`config.mk`:
```
export PLATFORM = ihp-sg13g2
export DESIGN_NAME = lcd_timing_gen
export DESIGN_NICKNAME = d
export VERILOG_FILES = /design/src/rtl/lcd_timing_gen.sv
export SDC_FILE = /design/constraint.sdc
export NUM_CORES = 1
export LEC_CHECK = 0
export ABC_AREA = 1
export BUFFER_PORTS_ARGS = -buffer_cell sg13g2_buf_1
export CAP_MARGIN = 30
export CELL_PAD_IN_SITES_DETAIL_PLACEMENT = 1
export CELL_PAD_IN_SITES_GLOBAL_PLACEMENT = 2
export CORE_AREA = 35 35 129 132
export DETAILED_ROUTE_END_ITERATION = 10
export DIE_AREA = 0 0 164 167
export GPL_TIMING_DRIVEN = 0
export PLACE_DENSITY = 0.93
export SLEW_MARGIN = 20
export SYNTH_ARGS = -nofsm -noshare
export SYNTH_HDL_FRONTEND = slang
export SYNTH_SLANG_ARGS = --single-unit
```
`constraint.sdc`:
```
create_clock -name clk9MHz -period 1.9 [get_ports clk9MHz]
set_clock_uncertainty 0.05 [all_clocks]
set_input_delay 0.19 -clock clk9MHz [delete_from_list [all_inputs] [get_ports clk9MHz]]
set_output_delay 0.19 -clock clk9MHz [all_outputs]
set_load 0.1 [all_outputs]
```
`src/rtl/lcd_timing_gen.sv`:
```
// lcd_timing_gen
//   Raster timing generator for a parallel-RGB LCD panel (default geometry:
//   480x272 panel on a 9 MHz pixel clock). A horizontal pixel counter and a
//   vertical line counter sweep the full frame, including the blanking
//   regions. Every output is a registered decode of those counters, so all
//   outputs share one cycle of latency and stay mutually aligned.
//
// Ports
//   clk9MHz     in   pixel clock; all state changes on the rising edge
//   resetN      in   asynchronous active-low reset
//   run         in   timing enable; low holds the counters at the origin
//   hSync       out  horizontal sync (polarity set by HSYNC_ACT_LOW)
//   vSync       out  vertical sync (polarity set by VSYNC_ACT_LOW)
//   disp        out  panel display-on (registered run)
//   dataEnable  out  high inside the active pixel region
//   pixelX      out  horizontal position, aligned with dataEnable
//   lineY       out  vertical position, aligned with dataEnable
//   frameStart  out  one-cycle pulse at pixel (0,0)
//   userTick    out  one-cycle pulse every TICK_FRAMES frames, riding on
//                    frameStart; never on the first frame after run rises
module lcd_timing_gen #(
    parameter int H_ACTIVE      = 480,
    parameter int H_FRONT       = 2,
    parameter int H_SYNC        = 41,
    parameter int H_BACK        = 2,
    parameter int V_ACTIVE      = 272,
    parameter int V_FRONT       = 2,
    parameter int V_SYNC        = 10,
    parameter int V_BACK        = 2,
    parameter bit HSYNC_ACT_LOW = 1'b1,
    parameter bit VSYNC_ACT_LOW = 1'b1,
    parameter int TICK_FRAMES   = 3,
    localparam int H_TOTAL = H_ACTIVE + H_FRONT + H_SYNC + H_BACK,
    localparam int V_TOTAL = V_ACTIVE + V_FRONT + V_SYNC + V_BACK,
    localparam int XW      = $clog2(H_TOTAL),
    localparam int YW      = $clog2(V_TOTAL)
) (
    input  logic          clk9MHz,
    input  logic          resetN,
    input  logic          run,
    output logic          hSync,
    output logic          vSync,
    output logic          disp,
    output logic          dataEnable,
    output logic [XW-1:0] pixelX,
    output logic [YW-1:0] lineY,
    output logic          frameStart,
    output logic          userTick
);

    // Frame counter width; a single-frame period still needs one bit.
    localparam int FW = (TICK_FRAMES > 1) ? $clog2(TICK_FRAMES) : 1;

    // Region boundaries at counter width. Sync windows are half-open
    // [start, end); end never exceeds TOTAL-1 because every back porch is >=1.
    localparam logic [XW-1:0] H_LAST   = XW'(H_TOTAL - 1);
    localparam logic [XW-1:0] H_ACT_C  = XW'(H_ACTIVE);
    localparam logic [XW-1:0] HS_START = XW'(H_ACTIVE + H_FRONT);
    localparam logic [XW-1:0] HS_END   = XW'(H_ACTIVE + H_FRONT + H_SYNC);
    localparam logic [YW-1:0] V_LAST   = YW'(V_TOTAL - 1);
    localparam logic [YW-1:0] V_ACT_C  = YW'(V_ACTIVE);
    localparam logic [YW-1:0] VS_START = YW'(V_ACTIVE + V_FRONT);
    localparam logic [YW-1:0] VS_END   = YW'(V_ACTIVE + V_FRONT + V_SYNC);
    localparam logic [FW-1:0] F_LAST   = FW'(TICK_FRAMES - 1);

    logic [XW-1:0] hCount;
    logic [YW-1:0] vCount;
    logic [FW-1:0] frameCnt;
    // Set when the frame counter wraps to 0; consumed by the next frameStart.
    // This separates "frame counter is 0 after a wrap" from "frame counter
    // is 0 because run just rose", which must not tick.
    logic          tickPend;

    logic hLast, vLast, atOrigin;
    logic deNext, hsAct, vsAct, fsNext, tickNext;

    // ------------------------------------------------------------------
    // Counter decode
    // ------------------------------------------------------------------
    always_comb begin
        hLast    = (hCount == H_LAST);
        vLast    = (vCount == V_LAST);
        atOrigin = (hCount == '0) && (vCount == '0);
        // All qualified by run so that the first cycle after run falls
        // already shows idle syncs and strobes.
        deNext   = run && (hCount < H_ACT_C) && (vCount < V_ACT_C);
        hsAct    = run && (hCount >= HS_START) && (hCount < HS_END);
        vsAct    = run && (vCount >= VS_START) && (vCount < VS_END);
        fsNext   = run && atOrigin;
        tickNext = fsNext && tickPend;
    end

    // ------------------------------------------------------------------
    // Position counters and frame counter
    // ------------------------------------------------------------------
    always_ff @(posedge clk9MHz or negedge resetN) begin
        if (!resetN) begin
            hCount   <= '0;
            vCount   <= '0;
            frameCnt <= '0;
        end else if (!run) begin
            hCount   <= '0;
            vCount   <= '0;
            frameCnt <= '0;
        end else if (hLast) begin
            hCount <= '0;
            if (vLast) begin
                vCount   <= '0;
                frameCnt <= (frameCnt == F_LAST) ? '0 : frameCnt + 1'b1;
            end else begin
                vCount <= vCount + 1'b1;
            end
        end else begin
            hCount <= hCount + 1'b1;
        end
    end

    always_ff @(posedge clk9MHz or negedge resetN) begin
        if (!resetN) begin
            tickPend <= 1'b0;
        end else if (!run) begin
            tickPend <= 1'b0;
        end else if (hLast && vLast && (frameCnt == F_LAST)) begin
            tickPend <= 1'b1;
        end else if (atOrigin) begin
            tickPend <= 1'b0;
        end
    end

    // ------------------------------------------------------------------
    // Registered outputs: one cycle behind the counters
    // ------------------------------------------------------------------
    always_ff @(posedge clk9MHz or negedge resetN) begin
        if (!resetN) begin
            hSync      <= HSYNC_ACT_LOW;
            vSync      <= VSYNC_ACT_LOW;
            disp       <= 1'b0;
            dataEnable <= 1'b0;
            pixelX     <= '0;
            lineY      <= '0;
            frameStart <= 1'b0;
            userTick   <= 1'b0;
        end else begin
            // XOR with the polarity bit maps "in sync window" to the pin level.
            hSync      <= hsAct ^ HSYNC_ACT_LOW;
            vSync      <= vsAct ^ VSYNC_ACT_LOW;
            disp       <= run;
            dataEnable <= deNext;
            // Position follows the counters ungated: on the edge where run
            // falls it still shows the last counted position, then 0.
            pixelX     <= hCount;
            lineY      <= vCount;
            frameStart <= fsNext;
            userTick   <= tickNext;
        end
    end

endmodule
```
==> results.json, run 1 <==
{
  "worst_path_max_delay_cell": "dlygate4sd3_1",
  "n_antenna_cell": 0,
  "routed_via_density": 5.72,
  "r2r.worst_path.cells": 8,
  "gp_congestion": 0.493,
  "cts_tree": "done",
  "maxCapViolations": 0,
  "clock_sinks": 47,
  "rsz0062_at_grt": "no",
  "grt_max_degree": 9,
  "worst-endpoint-arrival_ns": 1.41,
  "initial_core_util": 0.415,
  "path_delay_family": "buffers and inverters",
  "cp-endpoint": "hCount[2]",
  "crit_type": "in2reg",
  "die_area_um2": 27400,
  "utilization": 0.466,
  "finalInstanceArea_um2": 3950,
  "r2r-start": "hCount[7]",
  "worstPathCellList": "dlygate4sd3_1, buf_1, buf_8, buf_1, nand2_2, buf_1, inv_4, nand2_1, a21oi_1",
  "start_kind": "input port",
  "ir_drop_mv": 3.47,
  "power_density_nw_per_um2": 459,
  "gr-total-overflow": 0,
  "drive_above_1_share": 0.131,
  "cp_num_cells": 9,
  "rr_endpoint": "vCount[4]",
  "ant_nets": 0,
  "synth_top_area_cell": "dfrbpq_1",
  "total_power_w": 0.00181,
  "cts_root_buf": "buf_4",
  "drv_fanout": 0,
  "grt_use_total": 0.0327,
  "finalCriticalPeriod_ns": 1.35,
  "dieHeight_um": 167,
  "ys_types": 23,
  "grt_pass1_vias": 1468,
  "ys_seq_elements": 47,
  "ys_warn_count": 1,
  "final.setup.tns_ns": 0,
  "drcViolationCount": 0,
  "endpoint_kind": "flip-flop",
  "synthXorXnorAreaFrac": 0.0165,
  "timing.slew.headroom": 0.826,
  "ctsResizeCount": 0,
  "crit_fanout": 8,
  "syn_inst": 187,
  "hold_violations": 0,
  "synth_top_area_frac": 0.653,
  "grt_pass1_wl_um": 9780,
  "nNetsFinal": 240,
  "status": "finished clean",
  "wl_per_cell_um": 26.5,
  "cp.buffers_inverters": 6,
  "dr.pass1.iters": 5,
  "syn-num-nets": 190,
  "cp.required_ns": 1.96,
  "die_w_um": 164,
  "nWellTaps": 0,
  "synth_comb_area_leader": "simple AND/OR/NAND/NOR gates",
  "fmax_ghz": 0.743,
  "placed_area_um2": 3800,
  "insertion_delay_ns": 0.23,
  "drt-initial-drc-count": 39,
  "cts_max_path_buffers": 2,
  "multiInputGateArea_um2": 1080,
  "avgSynthCellArea_um2": 18.9,
  "nFillCells": 571,
  "dpl.hpwl_um": 4800,
  "crit_path_start": "run",
  "pre_cts_slack_ns": 0.641,
  "fin_crit_sh": 0.708,
  "maxSlewViolCount": 0,
  "num_vias": 1351,
  "port-buffer-count": 27,
  "h-tree-depth": 3,
  "syn2layout_area_growth_pct": 12.1,
  "finalSetupViolations": 0,
  "synth_mux_area_frac": 0,
  "cpPeakStageDelay_ns": 0.34,
  "worst_slew_pin_slew_ns": 0.437,
  "clkTransAtPathRegs_ns": 0.04,
  "num_rows": 24,
  "core_area_um2": 8490,
  "fin_ws_ns": 0.554,
  "antenna_found_initial": 0,
  "synthSimpleGateAreaFrac": 0.250,
  "syn_area_um2": 3530,
  "cts-buffers-inserted": 9,
  "ff2ff_setup_slack_ns": 0.66,
  "yosysSeqAreaShare": 0.653,
  "power.leakage_nw": 277,
  "routed_wl_um": 6260,
  "hold_path_class": "reg2reg",
  "cpMostUsedCell": "buf_1",
  "synth_compound_area_frac": 0.0391,
  "pin_count": 28,
  "register_area_um2": 2300,
  "synthTopCellsByArea": "dfrbpq_1 65%, nand2_1 5.8%, nand3_1 4.4%"
}
==> synth_stat cells (all sizes together) <==
cell,instances
dfrbpq,47
nand2,33
nor2,26
inv,19
nand3,17
nor3,16
a21oi,11
xnor2,4
nor2b,3
o21ai,3
buf,2
nand2b,2
and2,1
nand3b,1
nand4,1
nor4,1
==> worst min-delay path by stage <==
stage	slack, ns	to	cells after the start	from
6_report	0.17	pixelX[8]	0	hCount[8]
4_1_cts	0.02	disp	1	run
3_5_place_dp	0.16	pixelX[8]	0	hCount[8]
3_3_place_gp	0.15	pixelX[8]	0	hCount[8]
2_1_floorplan	0.15	pixelX[8]	0	hCount[8]
5_1_grt	0.19	pixelX[8]	0	hCount[8]
==> kinds of logic after synthesis <==
| group | Yosys count |
|---|---|
| flops | 47 |
| xor+xnor | 4 |
| buf+inv | 21 |
| compound gates | 14 |
| simple gates | 101 |
==> registers in the layout, indices dropped and copies added, names as in the netlist <==
register / cells
hCount: 10
pixelX: 10
lineY: 9
vCount: 9
frameCnt: 2
dataEnable: 1
disp: 1
frameStart: 1
hSync: 1
tickPend: 1
userTick: 1
vSync: 1
==> timing repair <==
item	CTS	global route
hold buffers	0	1
hold endpoints to repair	0	1
setup buffers	0	0
==> worst register-to-register path, stage delays in order, from the launching register on <==
cell,delay [ns]
dfrbpq_1,0.21
nor2_2,0.06
nand3_1,0.17
inv_2,0.07
nand2_2,0.09
nand2_2,0.07
buf_1,0.22
nand3_1,0.14
nand2_1,0.06
==> cells in the final DEF, fill, tap and decap left out, types with 2 or more instances in the layout <==
master	n
dfrbpq_1	47
buf_1	39
nand2_1	28
nor2_1	19
nand3_1	17
inv_1	16
nor3_1	13
a21oi_1	9
buf_4	9
nor2_2	7
nand2_2	5
xnor2_1	4
nor3_2	3
inv_2	3
o21ai_1	3
nor2b_1	3
nand2b_1	2
a21oi_2	2
==> per-stage QoR <==
stage          std cells  hold WS [ns]
2_1_floorplan        187         0.152
3_3_place_gp         214         0.155
3_5_place_dp         225         0.156
4_1_cts              235        0.0179
5_1_grt              236         0.188
6_report             236         0.174
==> final cells by class <==
class / instances / share of cell area
sequential: 47 / 0.582
clock buffer: 9 / 0.0330
multi-input combinational: 119 / 0.273
inverter: 19 / 0.0289
timing repair buffer: 39 / 0.0739
buffer: 2 / 0.00780
clock inverter: 1 / 0.00138
==> layer usage <==
metal   wire, µm  part of all wire  global-route usage
Metal3      2680              0.43              0.0529
Metal4        57            0.0091                   0
Metal2      3510              0.56              0.0802
Metal5        20            0.0032                   0
==> report_power, final <==
part / switching, W / total, W / internal, W
Combinational: 0.0000635 / 0.0000796 / 0.0000161
Clock: 0.000208 / 0.000384 / 0.000176
Sequential: 0.00000393 / 0.00135 / 0.00135
No activity file was read; power rests on OpenSTA's default activity.
==> inputs of run 2 (changes only) <==
--- a/config.mk
+++ b/config.mk
@@ -10,11 +10,11 @@
 export CAP_MARGIN = 30
 export CELL_PAD_IN_SITES_DETAIL_PLACEMENT = 1
 export CELL_PAD_IN_SITES_GLOBAL_PLACEMENT = 2
-export CORE_AREA = 35 35 129 132
+export CORE_AREA = 35 35 137 140
 export DETAILED_ROUTE_END_ITERATION = 10
-export DIE_AREA = 0 0 164 167
+export DIE_AREA = 0 0 172 175
 export GPL_TIMING_DRIVEN = 0
-export PLACE_DENSITY = 0.93
+export PLACE_DENSITY = 0.84
 export SLEW_MARGIN = 20
 export SYNTH_ARGS = -nofsm -noshare
 export SYNTH_HDL_FRONTEND = slang
==> constraint.sdc (replaced) <==
create_clock -name clk9MHz -period 1.1 [get_ports clk9MHz]
set_clock_uncertainty 0.05 [all_clocks]
set_input_delay 0.11 -clock clk9MHz [delete_from_list [all_inputs] [get_ports clk9MHz]]
set_output_delay 0.11 -clock clk9MHz [all_outputs]
set_load 0.1 [all_outputs]
==> run 2 against run 1 <==
  * Core utilization shrank 6.8 points
  * Largest power group unchanged
  * First-iteration DRC count is the same
  * Sequential share of layout area shrank 2.2 points
  * Global-route usage shrank 0.24 points
  * Via count grew 5.4%
==> results.json, run 2 (synthesized netlist as in run 1, its figures left out) <==
{
  "grt_use_total": 0.0303,
  "nNetsFinal": 254,
  "hold_path_class": "in2reg",
  "antenna_found_initial": 0,
  "cts_tree": "done",
  "nWellTaps": 0,
  "power_density_nw_per_um2": 757,
  "finalCriticalPeriod_ns": 1.04,
  "drive_above_1_share": 0.200,
  "port-buffer-count": 27,
  "core_area_um2": 10400,
  "nFillCells": 729,
  "worst_slew_pin_slew_ns": 0.429,
  "maxCapViolations": 0,
  "routed_wl_um": 6590,
  "num_rows": 27,
  "swShare": 0.149,
  "gr-total-overflow": 0,
  "dr.pass1.iters": 4,
  "cp.required_ns": 1.17,
  "highest_layer": "Metal4",
  "placed_area_um2": 3800,
  "initial_core_util": 0.339,
  "grt_pass1_wl_um": 10000,
  "wl_metal4_um": 20,
  "cts_max_path_buffers": 2,
  "ant_nets": 0,
  "dieHeight_um": 175,
  "wl_metal2_um": 3780,
  "crit_type": "reg2reg",
  "cts_root_buf": "buf_4",
  "start_kind": "flip-flop",
  "gp_congestion": 0.490,
  "hold_violations": 0,
  "power.switching_w": 0.000466,
  "maxSlewViolCount": 0,
  "power_frac_seq": 0.746,
  "clkTransAtPathRegs_ns": 0.04,
  "die_w_um": 172,
  "insertion_delay_ns": 0.23,
  "ir_drop_mv": 3.52,
  "die_area_um2": 30100,
  "mostFrequentLayoutCell": "buf_1",
  "finalSetupViolations": 0,
  "rsz0062_at_grt": "yes",
  "largest_registers": "hCount: 10 flops, pixelX: 10 flops",
  "layout_common_cells": "50 x buf_1, 41 x dfrbpq_1, 25 x nand2_1",
  "cts-buffers-inserted": 9,
  "num_vias": 1424,
  "drcViolationCount": 0,
  "ff2ff_setup_slack_ns": 0.06,
  "p_clk_frac": 0.207,
  "finalInstanceArea_um2": 4130,
  "pin_count": 28,
  "crit_fanout": 5,
  "timing.slew.headroom": 0.829,
  "fin_cells": 250,
  "n_antenna_cell": 0,
  "utilization": 0.398,
  "wl_per_cell_um": 26.4,
  "grt_max_degree": 9,
  "placed_cells_incl_taps": 225,
  "drv_fanout": 0,
  "syn2layout_area_growth_pct": 17.2,
  "endpoint_kind": "flip-flop",
  "h-tree-depth": 3,
  "hold_ws_ns": 0.115,
  "status": "finished clean",
  "fin_crit_sh": 0.947,
  "share_comb_of_total_power": 0.047,
  "worst-endpoint-arrival_ns": 1.11,
  "grt_pass1_vias": 1494,
  "wl_metal3_um": 2800,
  "fmax_ghz": 0.960,
  "drt-initial-drc-count": 39,
  "clock_sinks": 47,
  "power.leakage_nw": 385,
  "p_int_w": 0.00266,
  "routed_via_density": 5.70,
  "dpl.hpwl_um": 4920
}
run 2: final cells by class:
type	count	area (µm²)	share of cell area
inverter	19	122	0.0294
sequential	47	2310	0.560
clock buffer	9	131	0.0316
buffer	2	30.8	0.00747
clock inverter	1	5.44	0.00132
timing repair buffer	53	419	0.101
multi-input combinational	119	1110	0.269
run 2: repair_timing:
item                                    CTS  global route
endpoints found under the setup margin    9            18
gates resized for setup                   5            16
pin swaps                                 1             5
hold buffers                              1             0
setup buffers                             1            13
endpoints found under the hold margin     1             0
run 2: power groups by stage:
stage,combinational [W],sequential [W],clock [W]
after floorplan,0.0000350,0.00241,0
after global placement,0.000128,0.00236,0
after detailed placement,0.000141,0.00236,0
after CTS,0.000147,0.00233,0.000675
after global routing,0.000162,0.00233,0.000724
final,0.000147,0.00233,0.000648
run 2: final timing paths:
check | cells after the start | startpoint | to
max in group asynchronous | 3 | resetN | tickPend
worst max-delay path | 9 | hCount[4] | vCount[7]
worst min-delay path | 4 | run | frameCnt[1]
worst max register to register | 9 | hCount[4] | vCount[7]
min in group asynchronous | 2 | resetN | vCount[6]
worst min register to register | 0 | hCount[8] | pixelX[8]
run 2: through the flow:
stage / worst slack, ns / setup TNS, ns / power, W
2_1_floorplan: 0.196 / 0 / 0.00245
3_3_place_gp: -0.417 / -19.19 / 0.00249
3_5_place_dp: -0.161 / -0.978 / 0.00250
4_1_cts: 0.0104 / 0 / 0.00315
5_1_grt: -0.0242 / -0.0951 / 0.00322
6_report: 0.0583 / 0 / 0.00313
run 2: routing by layer:
metal   track usage  up-vias
Metal5            0        -
Metal4            0        0
Metal3       0.0482        8
Metal2       0.0752      639
Metal1            -      777
run 2: critical path, stage by stage, from the launching register on:
cell	delay (ns)
dfrbpq_2	0.21
nor2_2	0.06
nand3_1	0.10
buf_2	0.12
inv_4	0.03
nand2_2	0.05
buf_4	0.09
buf_1	0.07
o21ai_1	0.10
nor2_1	0.05
==> inputs of run 3 (changes only) <==
--- a/config.mk
+++ b/config.mk
@@ -15,6 +15,7 @@
 export DIE_AREA = 0 0 172 175
 export GPL_TIMING_DRIVEN = 0
 export PLACE_DENSITY = 0.84
+export SETUP_SLACK_MARGIN = 0.15
 export SLEW_MARGIN = 20
 export SYNTH_ARGS = -nofsm -noshare
 export SYNTH_HDL_FRONTEND = slang
==> run 3 against run 2 <==
  * Critical path depth decreased by 1
  * Highest routed layer is now Metal5
  * Critical endpoint is now vCount[3]
  * Register-to-register slack improved by 0.03 ns
  * Worst setup slack gained 0.026 ns
  * Maximum frequency grew 2.6%
  * Sequential power barely moved
  * Final area rose by 6.7%
==> results.json, run 3 (synthesized netlist as in run 1, its figures left out) <==
{
  "port-buffer-count": 27,
  "crit_type": "reg2reg",
  "gp_congestion": 0.490,
  "die_area_um2": 30100,
  "grt_max_degree": 9,
  "fmax_ghz": 0.985,
  "num_vias": 1511,
  "swShare": 0.151,
  "worst_slew_pin_slew_ns": 0.422,
  "timing.slew.headroom": 0.832,
  "wl_per_cell_um": 25.8,
  "num_rows": 27,
  "rr_endpoint": "vCount[3]",
  "power_frac_seq": 0.739,
  "crit_path_start": "hCount[0]",
  "drv_fanout": 0,
  "grt_pass1_wl_um": 10800,
  "p_int_w": 0.00268,
  "insertion_delay_ns": 0.23,
  "clock_sinks": 47,
  "pin_count": 28,
  "antenna_found_initial": 0,
  "start_kind": "flip-flop",
  "nFillCells": 726,
  "drt-initial-drc-count": 50,
  "routed_via_density": 5.62,
  "worst-endpoint-arrival_ns": 1.08,
  "initial_core_util": 0.339,
  "cp.required_ns": 1.16,
  "ir_drop_mv": 4.03,
  "nNetsFinal": 273,
  "ant_nets": 0,
  "dieHeight_um": 175,
  "nWellTaps": 0,
  "r2r.worst_path.cells": 8,
  "clkTransAtPathRegs_ns": 0.05,
  "maxCapViolations": 0,
  "largest_registers": "hCount: 10 flops, pixelX: 10 flops",
  "endpoint_kind": "flip-flop",
  "layout_common_cells": "39 x buf_1, 33 x dfrbpq_1, 31 x buf_2",
  "gr-total-overflow": 0,
  "dr.pass1.iters": 4,
  "ff2ff_setup_slack_ns": 0.08,
  "cts_tree": "done",
  "p_clk_frac": 0.206,
  "drcViolationCount": 0,
  "rsz0062_at_grt": "yes",
  "cp-endpoint": "vCount[3]",
  "core_area_um2": 10400,
  "share_comb_of_total_power": 0.055,
  "final.setup.tns_ns": 0,
  "power.switching_w": 0.000478,
  "grt_pass1_vias": 1601,
  "r2r-start": "hCount[0]",
  "power_density_nw_per_um2": 717,
  "drive_above_1_share": 0.372,
  "power.leakage_nw": 368,
  "mostFrequentLayoutCell": "buf_1",
  "cts_root_buf": "buf_4",
  "finalCriticalPeriod_ns": 1.02,
  "cts_max_path_buffers": 2,
  "crit_fanout": 7,
  "fin_crit_sh": 0.923,
  "grt_use_total": 0.0321,
  "die_w_um": 172,
  "hold_path_class": "in2reg",
  "syn2layout_area_growth_pct": 25.1,
  "finalSetupViolations": 0,
  "cts-buffers-inserted": 9,
  "routed_wl_um": 6950,
  "hold_violations": 0,
  "dpl.hpwl_um": 4920,
  "maxSlewViolCount": 0,
  "status": "finished clean",
  "h-tree-depth": 3,
  "total_power_w": 0.00316,
  "n_antenna_cell": 0
}
run 3: cell types whose count changed in the layout (fill, tap and decap cells not counted), moves of 3 or more:
| cell | before | now |
|---|---|---|
| buf_2 | 1 | 31 |
| nand2_2 | 8 | 12 |
| a21oi_2 | 2 | 5 |
| nor3_1 | 12 | 9 |
| nand2_1 | 25 | 21 |
| nor3_2 | 4 | 7 |
| a21oi_1 | 9 | 6 |
| dfrbpq_1 | 41 | 33 |
| dfrbpq_2 | 6 | 14 |
| buf_1 | 50 | 39 |
run 3: what timing repair did:
action,in CTS,in global routing
setup endpoints to repair,23,43
hold buffers,1,0
pin swaps,11,9
setup buffers,24,9
hold endpoints to repair,1,0
gates resized for setup,41,31
run 3: worst max-delay path, stage by stage (launching register included):
cell and delay [ns]:
dfrbpq_2 0.20, nor2_2 0.10, inv_2 0.04, nor3_2 0.09
nand2_2 0.10, nand2_2 0.06, buf_8 0.10, nand3_1 0.10
nand2_1 0.05
run 3: final cells by class:
class                           count  area, µm²  area share
Sequential cell                    47       2330       0.528
Multi-Input combinational cell    119       1170       0.265
Timing Repair Buffer               72        621       0.141
Clock buffer                        9        131      0.0296
Inverter                           19        127      0.0288
Buffer                              2       30.8     0.00700
Clock inverter                      1       5.44     0.00123
run 3: how the worst min path moves through the flow:
stage / endpoint / start / depth (start not counted)
2_1_floorplan: disp / run / 0
3_3_place_gp: pixelX[8] / hCount[8] / 0
3_5_place_dp: pixelX[8] / hCount[8] / 0
4_1_cts: frameCnt[1] / run / 4
5_1_grt: frameCnt[0] / run / 4
6_report: frameCnt[1] / run / 4
run 3: routing by layer:
| metal | track usage | routed length, µm | part of all wire |
|---|---|---|---|
| Metal5 | 0 | 8 | 0.0012 |
| Metal4 | 0 | 48 | 0.0069 |
| Metal3 | 0.0510 | 2840 | 0.41 |
| Metal2 | 0.0799 | 4050 | 0.58 |
run 3: power groups by stage:
stage | combinational, W | sequential (W) | clock [W]
floorplan | 0.0000350 | 0.00241 | 0
global placement | 0.000128 | 0.00236 | 0
detailed placement | 0.000141 | 0.00236 | 0
CTS | 0.000158 | 0.00234 | 0.000675
global route | 0.000188 | 0.00233 | 0.000724
finish | 0.000173 | 0.00234 | 0.000651
run 3: metrics by stage:
step	std cells	util	instance area (µm²)	hold WS (ns)	setup slack [ns]
after floorplan	187	-	3530	0.0922	0.196
after global placement	214	0.358	3720	0.156	-0.417
after detailed placement	225	0.366	3800	0.158	-0.161
after CTS	260	0.410	4250	0.105	0.107
after global routing	269	0.425	4410	0.124	0.0217
final	269	0.425	4410	0.113	0.0848
